**config.mk**
```make
export PLATFORM = ihp-sg13g2
export DESIGN_NAME = fetch_stage_flat
export DESIGN_NICKNAME = d
export VERILOG_FILES = /design/src/rtl/fetch_if.sv /design/src/rtl/fetch_stage.sv /design/src/flat_wrapper.sv
export SDC_FILE = /design/constraint.sdc
export NUM_CORES = 1
export LEC_CHECK = 0
export ABC_CLOCK_PERIOD_IN_PS = 1200
export BUFFER_PORTS_ARGS = -buffer_cell sg13g2_buf_2
export CORE_MARGIN = 22
export CORE_UTILIZATION = 44
export CTS_BUF_LIST = sg13g2_buf_8
export CTS_CLUSTER_DIAMETER = 50
export CTS_CLUSTER_SIZE = 8
export DETAILED_ROUTE_END_ITERATION = 8
export PLACE_DENSITY = 0.72
export SYNTH_ARGS = -nofsm -noshare
export SYNTH_HDL_FRONTEND = slang
export SYNTH_SLANG_ARGS = --single-unit
export TNS_END_PERCENT = 100
```
**constraint.sdc**
```tcl
create_clock -name clk -period 1.2 [get_ports clk]
set_input_delay 0.3 -clock clk [delete_from_list [all_inputs] [get_ports clk]]
set_output_delay 0.3 -clock clk [all_outputs]
set_load 0.005 [all_outputs]
```
**src/rtl/fetch_if.sv**
```systemverilog
// Fetch-stage bus: hazard/branch controls in, instruction memory port,
// and the IF/ID register outputs toward decode.
// Optional FETCH_PERF_CNT_EN adds the fetch/stall performance counters.
interface fetch_if;
    logic        stall;
    logic        redirect;
    logic [15:0] redirect_pc;
    logic [15:0] imem_addr;
    logic [15:0] imem_rdata;
    logic [15:0] pc_out;
    logic [15:0] ifid_inst;
    logic [15:0] ifid_pc1;
    logic        ifid_valid;
    logic        halted;
`ifdef FETCH_PERF_CNT_EN
    logic [15:0] fetch_count;
    logic [15:0] stall_count;
`endif

    // Environment side: drives controls and memory data, observes fetch.
    modport master (
        output stall, redirect, redirect_pc, imem_rdata,
        input  imem_addr, pc_out, ifid_inst, ifid_pc1, ifid_valid, halted
`ifdef FETCH_PERF_CNT_EN
        , input fetch_count, stall_count
`endif
    );

    // Fetch stage side.
    modport slave (
        input  stall, redirect, redirect_pc, imem_rdata,
        output imem_addr, pc_out, ifid_inst, ifid_pc1, ifid_valid, halted
`ifdef FETCH_PERF_CNT_EN
        , output fetch_count, stall_count
`endif
    );
endinterface

```
**src/rtl/fetch_stage.sv**
```systemverilog
// Instruction-fetch stage: PC register, instruction memory addressing and
// the IF/ID pipeline register. Redirect beats stall beats HALT beats fetch.
// Optional macro FETCH_PERF_CNT_EN adds saturating fetch/stall counters.
module fetch_stage #(
    parameter logic [15:0] RESET_PC    = 16'h0000,
    parameter logic [15:0] NOP_INST    = 16'h0000,
    parameter logic [3:0]  HALT_OPCODE = 4'hF
) (
    input  logic   clk,
    input  logic   rst,
    fetch_if.slave bus
);
    typedef enum logic {RUN = 1'b0, HALT = 1'b1} state_t;

    state_t      state_q, state_d;
    logic [15:0] pc_q, pc_d;
    logic [15:0] inst_q, inst_d;
    logic [15:0] pc1_q, pc1_d;
    logic        valid_q, valid_d;
    logic [15:0] pc_inc;
    logic        fetch_en;

    assign pc_inc   = pc_q + 16'd1;
    // A real instruction enters IF/ID only when running and unobstructed.
    assign fetch_en = !bus.redirect && !bus.stall && (state_q == RUN);

    // State, PC and IF/ID registers.
    always_ff @(posedge clk or negedge rst) begin
        if (!rst) begin
            state_q <= RUN;
            pc_q    <= RESET_PC;
            inst_q  <= NOP_INST;
            pc1_q   <= 16'h0000;
            valid_q <= 1'b0;
        end else begin
            state_q <= state_d;
            pc_q    <= pc_d;
            inst_q  <= inst_d;
            pc1_q   <= pc1_d;
            valid_q <= valid_d;
        end
    end

    // Next-state: redirect squashes, stall holds, HALT emits bubbles.
    always_comb begin
        state_d = state_q;
        pc_d    = pc_q;
        inst_d  = inst_q;
        pc1_d   = pc1_q;
        valid_d = valid_q;
        if (bus.redirect) begin
            pc_d    = bus.redirect_pc;
            inst_d  = NOP_INST;
            pc1_d   = 16'h0000;
            valid_d = 1'b0;
            state_d = RUN;
        end else if (bus.stall) begin
            // everything holds
        end else if (state_q == HALT) begin
            inst_d  = NOP_INST;
            pc1_d   = 16'h0000;
            valid_d = 1'b0;
        end else begin
            inst_d  = bus.imem_rdata;
            pc1_d   = pc_inc;
            valid_d = 1'b1;
            // The HALT word itself goes to decode; PC parks on it.
            if (bus.imem_rdata[15:12] == HALT_OPCODE)
                state_d = HALT;
            else
                pc_d = pc_inc;
        end
    end

    assign bus.imem_addr  = pc_q;
    assign bus.pc_out     = pc_q;
    assign bus.ifid_inst  = inst_q;
    assign bus.ifid_pc1   = pc1_q;
    assign bus.ifid_valid = valid_q;
    assign bus.halted     = (state_q == HALT);

`ifdef FETCH_PERF_CNT_EN
    logic [15:0] fetch_cnt_q, stall_cnt_q;

    // Saturating counters of fetched instructions and stalled cycles.
    always_ff @(posedge clk or negedge rst) begin
        if (!rst) begin
            fetch_cnt_q <= 16'h0000;
            stall_cnt_q <= 16'h0000;
        end else begin
            if (fetch_en && fetch_cnt_q != 16'hFFFF)
                fetch_cnt_q <= fetch_cnt_q + 16'd1;
            if (bus.stall && !bus.redirect && stall_cnt_q != 16'hFFFF)
                stall_cnt_q <= stall_cnt_q + 16'd1;
        end
    end

    assign bus.fetch_count = fetch_cnt_q;
    assign bus.stall_count = stall_cnt_q;
`else
    logic unused_fetch_en;
    assign unused_fetch_en = fetch_en;
`endif
endmodule

```
**src/flat_wrapper.sv**
```systemverilog
// flat-port wrapper written by rule: the top's interface ports become plain ports
module fetch_stage_flat 
#(
    parameter logic [15:0] RESET_PC    = 16'h0000,
    parameter logic [15:0] NOP_INST    = 16'h0000,
    parameter logic [3:0]  HALT_OPCODE = 4'hF
)
  (clk, rst, bus_stall, bus_redirect, bus_redirect_pc, bus_imem_rdata, bus_imem_addr, bus_pc_out, bus_ifid_inst, bus_ifid_pc1, bus_ifid_valid, bus_halted);
  fetch_if bus_i ();
  input  logic clk;
  input  logic rst;
  input wire logic [$bits(bus_i.stall)-1:0] bus_stall;
  input wire logic [$bits(bus_i.redirect)-1:0] bus_redirect;
  input wire logic [$bits(bus_i.redirect_pc)-1:0] bus_redirect_pc;
  input wire logic [$bits(bus_i.imem_rdata)-1:0] bus_imem_rdata;
  output wire logic [$bits(bus_i.imem_addr)-1:0] bus_imem_addr;
  output wire logic [$bits(bus_i.pc_out)-1:0] bus_pc_out;
  output wire logic [$bits(bus_i.ifid_inst)-1:0] bus_ifid_inst;
  output wire logic [$bits(bus_i.ifid_pc1)-1:0] bus_ifid_pc1;
  output wire logic [$bits(bus_i.ifid_valid)-1:0] bus_ifid_valid;
  output wire logic [$bits(bus_i.halted)-1:0] bus_halted;
  assign bus_i.stall = bus_stall;
  assign bus_i.redirect = bus_redirect;
  assign bus_i.redirect_pc = bus_redirect_pc;
  assign bus_i.imem_rdata = bus_imem_rdata;
  assign bus_imem_addr = bus_i.imem_addr;
  assign bus_pc_out = bus_i.pc_out;
  assign bus_ifid_inst = bus_i.ifid_inst;
  assign bus_ifid_pc1 = bus_i.ifid_pc1;
  assign bus_ifid_valid = bus_i.ifid_valid;
  assign bus_halted = bus_i.halted;
  fetch_stage #(.RESET_PC(RESET_PC), .NOP_INST(NOP_INST), .HALT_OPCODE(HALT_OPCODE)) u_core (.clk(clk), .rst(rst), .bus(bus_i));
endmodule
```
Word level (Yosys, flattened, before mapping)
Cells that the tools add are included.

Add/subtract/negate cells: 1. Eq/ne operators: 4. Multiplexer cells: 17. Reductions and logical operators: 1.

Operator list (count): $mux W16 (10); $add A16 B1 Y16 const B (1); $mux W1 (7); $eq A4 B4 Y1 const B (1); $ne A2 B2 Y1 const B (2); $reduce_and A3 Y1 (1); $ne A2 B1 Y1 const B (1).

Flip-flop bits (word level): 50. Input port bits: 36. Output and inout port bits: 66.

Depth between registers and ports, before layout
Gate-level depths: netlist (run 1).

Word-level depth: 5. Mapped depth: 6. Depth with buffers taken out: 4.

Least setup slack after synthesis (run 1)
OpenSTA, ideal clock, no wires.

Path type: reg2reg. Start point: register u_core.pc_q[0] (netlist: u_core.bus.imem_addr[0]). End point: register u_core.pc_q[12] (netlist: u_core.bus.imem_addr[12]). Setup time: 0.125 ns. Data arrival time: 0.974 ns. Required time: 1.075 ns. Path slack: 0.100 ns. Cell stages (with the launch flop): 7. Path buffers: 2. Period minus slack after synthesis: 1.100 ns. Cell sequence: dfrbpq_1 > buf_8 > nand4_1 > buf_4 > nor4_1 > a21o_1 > nand3_1.

Word-level cells in the longest chain between the ends: 5.

RTL lines: from (decl) (line fetch_stage.sv:16) `logic [15:0] pc_q, pc_d;`; from (signal assigned) (line fetch_stage.sv:37) `pc_q <= pc_d;`; $add A16 B1 Y16 (line fetch_stage.sv:23) `assign pc_inc = pc_q + 16'd1;`; $mux W16 (line fetch_stage.sv:68) `if (bus.imem_rdata[15:12] == HALT_OPCODE)`; $mux W16 (line fetch_stage.sv:59) `end else if (state_q == HALT) begin`; $mux W16 (line fetch_stage.sv:57) `end else if (bus.stall) begin`; $mux W16 (line fetch_stage.sv:51) `if (bus.redirect) begin`.

Every way passes these cells. The select of a mux whose other input is x is not followed. A chain may end at the register's enable or synchronous reset.

Worst setup path in the final report (run 1)
Start point: register u_core.pc_q[0] (netlist: u_core.bus.imem_addr[0]). End point: register u_core.pc_q[14] (netlist: u_core.bus.imem_addr[14]).

The elaborated chain is that of the path after synthesis.

==> flow_summary_export.csv, run 1 <==
group,metric,value,unit
sta,report.final.hold_viol_count,0,
placed_design,place_inst,402,
clocking,clockBufferDepth,2,
floorplan,dieHeight,146,um
worst_setup_path,cp.required,1.25,ns
layout,fillCellCount,546,
sta,min_period,1.17,ns
global_route,antenna_found_initial,0,
worst_setup_path,worst-endpoint-arrival,1.22,ns
floorplan,start_util,45.9,%
floorplan,rows,26,
clocking,cts.sinks,50,
sta,tightest_slew,0.266,ns
yosys,ys_warn_count,1,
yosys,synth_top_area_share,53.3,%
pwr,leakage,288,nW
worst_setup_path,path_buf_inv,2,
floorplan,die_area,21400,sq um
global_route,grtUsagemetal3,11.3,%
global_route,overflow,0,
hold_path,min_path_type,"reg2reg",
placed_design,io_buffers,101,
global_route,grt_pass1_vias,2515,
worst_setup_path,path_delay_family,"simple AND/OR/NAND/NOR gates",
worst_setup_path,setup.worst_path.end_class,"flop",
floorplan,die_x,146,um
global_route,use_metal4,0,%
yosys,synth_ff_type,"dfrbpq_1",
detailed_routing,vias,2375,
floorplan,n_tap_cell,0,
detailed_routing,drc,0,
sta,setup_viol,0,
layout,postLayoutCoreUtil,59.6,%
detailed_routing,drtIter0Drc,94,
layout,antenna_cells,0,
floorplan,io_pins,102,
clocking,cts-root-buf,"buf_8",
pwr,ir_worst_vdd,0.0105,V
outcome,status,"finished, final reports clean",
worst_setup_path,worst_path_max_delay_cell,"dfrbpq_1",
yosys,syn_area_per_cell,16.4,sq um
layout,layout.nets,450,
yosys,synth_fp_nets,316,
layout,drive_gt1_share,31.1,%
yosys,synth_area_leaders,"dfrbpq_1 53%, a22oi_1 6.4%, xnor2_1 5.4%, nand2_1 5.2%, buf_1 4.4%",
layout,syn_to_final_growth,29.8,%
worst_setup_path,cp_max_fo,8,
detailed_routing,vias_per_cell,5.68,
clocking,hold_buffers,0,
detailed_routing,postRouteAntennaNets,0,
global_route,grt_first_pass_wirelength,16800,um
sta,drv_fanout,0,
yosys,synth_cell_types,30,
sta,finalCritPeriodShare,97.7,%
clocking,cts_tree,"built",
yosys,synth_seq_area_share,53.3,%
layout,final_cells,418,
placed_design,hpwlAfterDp,9130,um
global_route,track_usage,7.11,%
yosys,syn_area,4590,sq um
detailed_routing,routed_wl,11100,um
sta,drv_slew,0,
pwr,total_power,0.00398,W
placed_design,gp_congestion,0.554,
detailed_routing,firstDrtPassIters,4,
floorplan,core,10000,sq um
run,cap_violations,0,
worst_setup_path,path_class,"reg2reg",
yosys,synthCells,280,
clocking,clk_pin_slew,0.03,ns
worst_setup_path,critPathLaunchType,"flop",
sta,fmax,853,MHz
yosys,synthMostInstantiatedCell,"dfrbpq_1",
worst_setup_path,path_cells,"nand4_1 > buf_4 > nor4_1 > buf_1 > a21o_1 > nand3_1",
clocking,clock_latency,0.17,ns
worst_setup_path,crit_path_max_incr_delay,0.24,ns
global_route,grt_max_degree,9,
clocking,numCtsBuffers,9,
yosys,synth_area_leader_cell,"dfrbpq_1",
detailed_routing,wire_per_inst,26.5,um
global_route,grt.busiest_layer,"Metal2",
yosys,yosys-top-cells-count,"50 x dfrbpq_1, 33 x nand2_1, 28 x buf_1",
sta,relSlewSlack,89.4,%
pwr,pwr_density_cell,668,nW/um^2
sta,timing.hold.ws,0.283,ns
yosys,ys_ff_latch,50,
global_route,gr-usage-metal2,17.9,%
sta,skew,0.00229,ns
clocking,htree_num_levels,3,
==> layout by cell type, fill, tap and decap left out, drive strengths merged, types with 2 or more instances in the layout <==
master	Yosys	routed
nor2	7	7
o21ai	21	21
nand2b	3	3
nor3	9	9
xnor2	17	17
nor4	5	5
a22oi	27	27
nand3b	2	2
dfrbpq	50	50
or4	3	3
nand4	10	10
or2	2	2
nand2	33	33
xor2	3	3
inv	26	32
buf	31	163
nor2b	7	7
a21o	4	4
nand3	15	15
==> power by group <==
group	switching (W)	internal (W)
registers	0.0000610	0.00241
clock network	0.000413	0.000567
logic	0.000279	0.000254
==> path summary, 6_finish.rpt <==
kind,slack (ns),start,cells past startpoint,end
worst max-delay path,0.03,u_core.bus.imem_addr[0]$_DFFE_PN0P_,6,u_core.bus.imem_addr[14]$_DFFE_PN0P_
worst min-delay path,0.28,u_core.bus.ifid_pc1[13]$_DFFE_PN0P_,2,u_core.bus.ifid_pc1[13]$_DFFE_PN0P_
worst max register to register,0.03,u_core.bus.imem_addr[0]$_DFFE_PN0P_,6,u_core.bus.imem_addr[14]$_DFFE_PN0P_
worst min register to register,0.28,u_core.bus.ifid_pc1[13]$_DFFE_PN0P_,2,u_core.bus.ifid_pc1[13]$_DFFE_PN0P_
max in group asynchronous,0.52,rst,3,u_core.bus.ifid_pc1[12]$_DFFE_PN0P_
min in group asynchronous,0.36,rst,1,u_core.bus.imem_addr[2]$_DFFE_PN0P_
==> state kept, by name, summed over array words and instances (netlist names) <==
signal,flops
u_core.bus.ifid_valid,1
u_core.bus.ifid_inst,16
u_core.bus.ifid_pc1,16
u_core.bus.halted,1
u_core.bus.imem_addr,16
==> worst min-delay path: cells and delay by family (launching register included) <==
| kind | cells | cell delay, ns |
|---|---|---|
| compound gates | 1 | 0.04 |
| flops | 1 | 0.18 |
| simple gates | 1 | 0.03 |
==> kinds of logic (layout without fill, tap and decap cells) <==
logic type | Yosys count | count (layout) | synth area share, %
buf+inv | 57 | 195 | 8.53
compound gates | 53 | 53 | 11.8
xor+xnor | 20 | 20 | 6.32
flops | 50 | 50 | 53.3
simple gates | 100 | 100 | 20.0
==> repair_timing <==
item                       CTS  global route
gates resized for setup      0             4
hold endpoints to repair     0             0
setup endpoints to repair    0             7
setup buffers                0             1
==> metal layers <==
layer / share of wire, % / wire length, um / vias up
Metal5: 0 / 0 / -
Metal4: 1.7 / 185 / 0
Metal3: 45 / 4970 / 42
Metal2: 53 / 5920 / 1067
Metal1: - / - / 1266
==> area by class of cell <==
type | instances | area [sq um] | share of cell area [%]
clock buffer | 9 | 212 | 3.56
clock inverter | 6 | 32.7 | 0.548
inverter | 26 | 142 | 2.37
multi-input combinational | 173 | 1770 | 29.8
sequential | 50 | 2450 | 41.1
timing repair buffer | 154 | 1350 | 22.7
==> metrics by stage <==
stage | setup WS [ns] | instance area, sq um | TNS [ns]
after floorplan | 0.100 | 4590 | 0
after global placement | 0.0322 | 5680 | 0
after detailed placement | 0.0210 | 5680 | 0
after CTS | 0.0330 | 5930 | 0
after global routing | -0.0323 | 5960 | -0.0585
final | 0.0274 | 5960 | 0
Note: power is estimated with default switching activity, not from simulation.
==> inputs of run 2 (changes only) <==
Settings changed: CORE_ASPECT_RATIO set to 0.8.
==> run 2 against run 1 <==
  * Setup slack gained 0.076 ns
  * Clock-buffer cell count is the same
  * Global-route usage up 0.16 points
  * Sequential cell count is the same
  * Register-to-register slack better by 0.08 ns
  * Via count is 0.25% higher
  * Sequential share of layout area rose by 0.13 points
  * Cell area down 0.30%
  * Die area grew 0.26%
  * Largest cell class unchanged
  * Sequential power about the same
==> flow_summary_export.csv, run 2 (same netlist as run 1, synthesis figures left out) <==
group,metric,value,unit
pwr,pwr_density_cell,671,nW/um^2
sta,worst_slack,0.103,ns
layout,layout.nets,452,
worst_setup_path,cp.required,1.25,ns
placed_design,dp_slack,0.00141,ns
sta,skew,0.00432,ns
placed_design,hpwlAfterDp,9470,um
floorplan,core,9890,sq um
clocking,cts-root-buf,"buf_8",
detailed_routing,drc,0,
detailed_routing,drtIter0Drc,111,
layout,fillCellCount,567,
outcome,status,"finished, final reports clean",
sta,min_period,1.10,ns
worst_setup_path,setup.worst_path.end_class,"flop",
sta,fmax,912,MHz
run,cap_violations,0,
clocking,clockBufferDepth,2,
layout,layout_commonest_cell,"buf_2",
pwr,ir_worst_vdd,0.00593,V
worst_setup_path,cp_max_fo,8,
layout,syn_to_final_growth,29.4,%
floorplan,start_util,46.5,%
global_route,grt_first_pass_wirelength,17000,um
sta,relSlewSlack,89.2,%
clocking,htree_num_levels,3,
clocking,clock_latency,0.18,ns
floorplan,n_tap_cell,0,
sta,setup_viol,0,
placed_design,gp_congestion,0.552,
layout,drive_gt1_share,29.8,%
global_route,track_usage,7.27,%
detailed_routing,routed_wl,11500,um
global_route,antenna_found_initial,0,
floorplan,die_area,21400,sq um
detailed_routing,wire_per_inst,27.4,um
clocking,cts.sinks,50,
layout,antenna_cells,0,
sta,tightest_slew,0.270,ns
worst_setup_path,critPathLaunchType,"flop",
detailed_routing,firstDrtPassIters,4,
pwr,total_power,0.00399,W
sta,finalCritPeriodShare,91.4,%
sta,drv_slew,0,
floorplan,rows,23,
global_route,grt_max_degree,9,
floorplan,die_x,158,um
clocking,numCtsBuffers,9,
layout,mostFrequentLayoutCells,"111 x buf_2, 50 x dfrbpq_1, 43 x buf_1",
pwr,leakage,273,nW
hold_path,min_path_type,"reg2reg",
detailed_routing,vias_per_cell,5.67,
clocking,cts_tree,"built",
floorplan,dieHeight,135,um
worst_setup_path,path_class,"reg2reg",
sta,report.final.hold_viol_count,0,
global_route,overflow,0,
global_route,grt_pass1_vias,2485,
placed_design,io_buffers,101,
clocking,clk_pin_slew,0.03,ns
worst_setup_path,worst-endpoint-arrival,1.14,ns
sta,drv_fanout,0,
detailed_routing,postRouteAntennaNets,0,
detailed_routing,vias,2381,
floorplan,io_pins,102,
[run 2: worst max-delay path, cell delays in order (launching register included)]
cell and delay (ns):
dfrbpq_1 0.19, nand4_1 0.11, buf_2 0.14, nor4_1 0.16
buf_1 0.16, a21o_1 0.13, nand3_1 0.08
[run 2: cell type report]
type | count | area [sq um] | area share, %
Inverter | 26 | 142 | 2.38
Multi-Input combinational cell | 173 | 1750 | 29.5
Sequential cell | 50 | 2450 | 41.2
Clock inverter | 6 | 32.7 | 0.549
Clock buffer | 9 | 212 | 3.57
Timing Repair Buffer | 156 | 1360 | 22.8
[run 2: final timing paths]
kind                                                     start                              endpoint  slack (ns)  depth (start not counted)
min                         u_core.bus.ifid_pc1[8]$_DFFE_PN0P_    u_core.bus.ifid_pc1[8]$_DFFE_PN0P_        0.28                          2
min in group asynchronous                                  rst  u_core.bus.imem_addr[14]$_DFFE_PN0P_        0.38                          1
max                        u_core.bus.imem_addr[4]$_DFFE_PN0P_  u_core.bus.imem_addr[14]$_DFFE_PN0P_        0.10                          6
min reg2reg                 u_core.bus.ifid_pc1[8]$_DFFE_PN0P_    u_core.bus.ifid_pc1[8]$_DFFE_PN0P_        0.28                          2
max reg2reg                u_core.bus.imem_addr[4]$_DFFE_PN0P_  u_core.bus.imem_addr[14]$_DFFE_PN0P_        0.10                          6
max in group asynchronous                                  rst   u_core.bus.ifid_inst[2]$_DFFE_PN0P_        0.48                          3
[run 2: timing repair]
| item | in CTS | in global routing |
|---|---|---|
| endpoints found under the setup margin | 0 | 8 |
| resized for setup | 0 | 1 |
| setup buffers | 0 | 2 |
| hold buffers | 0 | 0 |
[run 2: through the flow]
step / cells / hold slack (ns) / area [sq um] / TNS [ns] / utilization (%)
after floorplan: 280 / 0.270 / 4590 / 0 / -
after global placement: 403 / 0.274 / 5680 / 0 / 57.4
after detailed placement: 403 / 0.275 / 5680 / 0 / 57.4
after CTS: 418 / 0.281 / 5920 / 0 / 59.9
after global routing: 420 / 0.287 / 5950 / -0.00268 / 60.1
final: 420 / 0.283 / 5950 / 0 / 60.1
[run 2: layer usage]
metal   routed length (um)  share of wire [%]  track usage [%]  vias to the layer above
Metal1                   -                  -                -                     1268
Metal2                5800                 50             16.8                     1081
Metal5                   0                  0                0                        -
Metal4                 194                1.7                0                        0
Metal3                5500                 48             12.8                       32
[run 2: where the power goes]
part,internal (W),switching (W)
Combinational,0.000253,0.000288
Clock,0.000567,0.000415
Sequential,0.00241,0.0000582
==> inputs of run 3 (changes only) <==
Settings changed: CORE_MARGIN 22 to 20.
==> run 3 against run 2 <==
  * Sequential share of layout area shrank 0.11 points
  * Routed wire length fell by 2.6%
  * Critical path depth stayed put
  * Setup slack lost 0.034 ns
  * Global-route usage grew 0.20 points
  * Final cell count fell by 0.95%
  * Sequential cell count stayed put
  * Sequential power is essentially flat
  * Maximum frequency decreased by 3.0%
  * Die area shrank 5.4%
  * Cell area is 0.27% higher
  * First-iteration DRC count decreased by 15%
  * Critical path type unchanged
  * Largest power group unchanged
==> flow_summary_export.csv, run 3 (same netlist as run 1, synthesis figures left out) <==
group,metric,value,unit
global_route,grt_pass1_vias,2515,
detailed_routing,drc,0,
sta,relSlewSlack,88.8,%
detailed_routing,dr_wl_metal4,202,um
placed_design,dp_slack,-0.0372,ns
layout,multi_input_area,1770,sq um
detailed_routing,vias,2347,
detailed_routing,metal2Wirelength,5660,um
worst_setup_path,path_cells,"nand4_1 > buf_2 > nor4_2 > buf_1 > a21o_1 > nand3_1",
layout,syn_to_final_growth,29.8,%
outcome,status,"finished, final reports clean",
worst_setup_path,worst_path_max_delay_cell,"dfrbpq_1",
floorplan,start_util,46.5,%
global_route,antenna_found_initial,0,
sta,setup_viol,0,
pwr,ir_worst_vdd,0.00848,V
hold_path,whs_path_depth,2,
floorplan,die_area,20300,sq um
pwr,pwr_density_cell,669,nW/um^2
layout,fillCellCount,541,
clocking,cts.sinks,50,
pwr,leakage,279,nW
layout,layout_commonest_cell,"buf_2",
floorplan,core,9890,sq um
detailed_routing,wire_per_inst,26.9,um
detailed_routing,routed_wl,11200,um
floorplan,dieHeight,131,um
sta,finalCritPeriodShare,94.2,%
detailed_routing,top_layer_used,"Metal4",
detailed_routing,metal3_length,5350,um
layout,postLayoutCoreUtil,60.3,%
worst_setup_path,worst-endpoint-arrival,1.18,ns
layout,antenna_cells,0,
sta,drv_fanout,0,
worst_setup_path,setup.worst_path.end_class,"flop",
clocking,clock_latency,0.17,ns
placed_design,placed_cell_area,5660,sq um
sta,rsz0062_at_grt,"no",
clocking,cts-root-buf,"buf_8",
clocking,numCtsBuffers,9,
worst_setup_path,cp.required,1.25,ns
placed_design,hpwlAfterDp,9210,um
worst_setup_path,crit_cells,6,
worst_setup_path,path_class,"reg2reg",
floorplan,io_pins,102,
floorplan,rows,23,
placed_design,gp_congestion,0.553,
sta,tightest_slew,0.281,ns
detailed_routing,drtIter0Drc,94,
layout,drive_gt1_share,31.0,%
worst_setup_path,path_delay_family,"simple AND/OR/NAND/NOR gates",
global_route,track_usage,7.48,%
worst_setup_path,path_buf_inv,2,
global_route,grt_max_degree,9,
sta,skew,0.00294,ns
placed_design,io_buffers,101,
hold_path,min_path_type,"reg2reg",
global_route,grt_first_pass_wirelength,17000,um
detailed_routing,vias_per_cell,5.64,
layout,regArea,2450,sq um
detailed_routing,firstDrtPassIters,4,
clocking,cts_tree,"built",
sta,finalSetupTns,0,ns
floorplan,die_x,154,um
layout,final_cell_area,5960,sq um
sta,worst_slack,0.0696,ns
floorplan,n_tap_cell,0,
sta,fmax,885,MHz
worst_setup_path,cp_max_fo,8,
sta,min_period,1.13,ns
clocking,clk_pin_slew,0.03,ns
clocking,htree_num_levels,3,
layout,layout.nets,448,
sta,report.final.hold_viol_count,0,
worst_setup_path,ff2ff_path_depth,6,
worst_setup_path,crit_path_max_incr_delay,0.23,ns
run,cap_violations,0,
sta,drv_slew,0,
worst_setup_path,critPathLaunchType,"flop",
global_route,overflow,0,
detailed_routing,postRouteAntennaNets,0,
layout,mostFrequentLayoutCells,"111 x buf_2, 50 x dfrbpq_1, 37 x buf_1",
clocking,clockBufferDepth,2,
==> run 3: changes by cell type in the layout (fill, tap and decap cells not counted), sizes merged <==
cell | previous run | this run
buf | 165 | 161
==> run 3: power breakdown <==
part / internal [W] / total (W) / switching (W)
clock network: 0.000567 / 0.000980 / 0.000413
registers: 0.00241 / 0.00247 / 0.0000618
logic: 0.000255 / 0.000541 / 0.000287
total: 0.00323 / 0.00399 / 0.000762
==> run 3: layout make-up <==
class,count,area share (%)
Clock buffer,9,3.56
Sequential cell,50,41.1
Timing Repair Buffer,152,22.7
Multi-Input combinational cell,173,29.8
Clock inverter,6,0.548
Inverter,26,2.37
==> run 3: per-layer routing <==
layer	GRT usage [%]	vias up
Metal2	17.1	1052
Metal1	-	1260
Metal3	13.2	35
Metal4	0.0450	0
Metal5	0	-
==> run 3: path summary, 6_finish.rpt <==
check,start,end,slack (ns)
worst max-delay path,u_core.bus.imem_addr[1]$_DFFE_PN0P_,u_core.bus.imem_addr[14]$_DFFE_PN0P_,0.07
worst min-delay path,u_core.bus.ifid_pc1[13]$_DFFE_PN0P_,u_core.bus.ifid_pc1[13]$_DFFE_PN0P_,0.28
worst max register to register,u_core.bus.imem_addr[1]$_DFFE_PN0P_,u_core.bus.imem_addr[14]$_DFFE_PN0P_,0.07
worst min register to register,u_core.bus.ifid_pc1[13]$_DFFE_PN0P_,u_core.bus.ifid_pc1[13]$_DFFE_PN0P_,0.28
max in group asynchronous,rst,u_core.bus.ifid_inst[11]$_DFFE_PN0P_,0.52
min in group asynchronous,rst,u_core.bus.imem_addr[8]$_DFFE_PN0P_,0.37
==> run 3: worst reg2reg max path, stage by stage, from the launching register on <==
cell      delay (ns)
dfrbpq_1        0.23
nand4_1         0.13
buf_2           0.15
nor4_2          0.19
buf_1           0.13
a21o_1          0.11
nand3_1         0.08
==> run 3: what timing repair did <==
| item | CTS | global route |
|---|---|---|
| hold buffers | 0 | 0 |
| gates resized for setup | 2 | 2 |
| setup buffers | 1 | 1 |
| pin swaps | 2 | 1 |
| setup endpoints to repair | 6 | 6 |
==> run 3: metrics by stage <==
stage,power (W),hold slack [ns],std cells
after CTS,0.00402,0.280,415
after global placement,0.00302,0.272,399
after global routing,0.00414,0.285,416
after floorplan,0.00273,0.270,280
final,0.00399,0.282,416
after detailed placement,0.00303,0.277,399
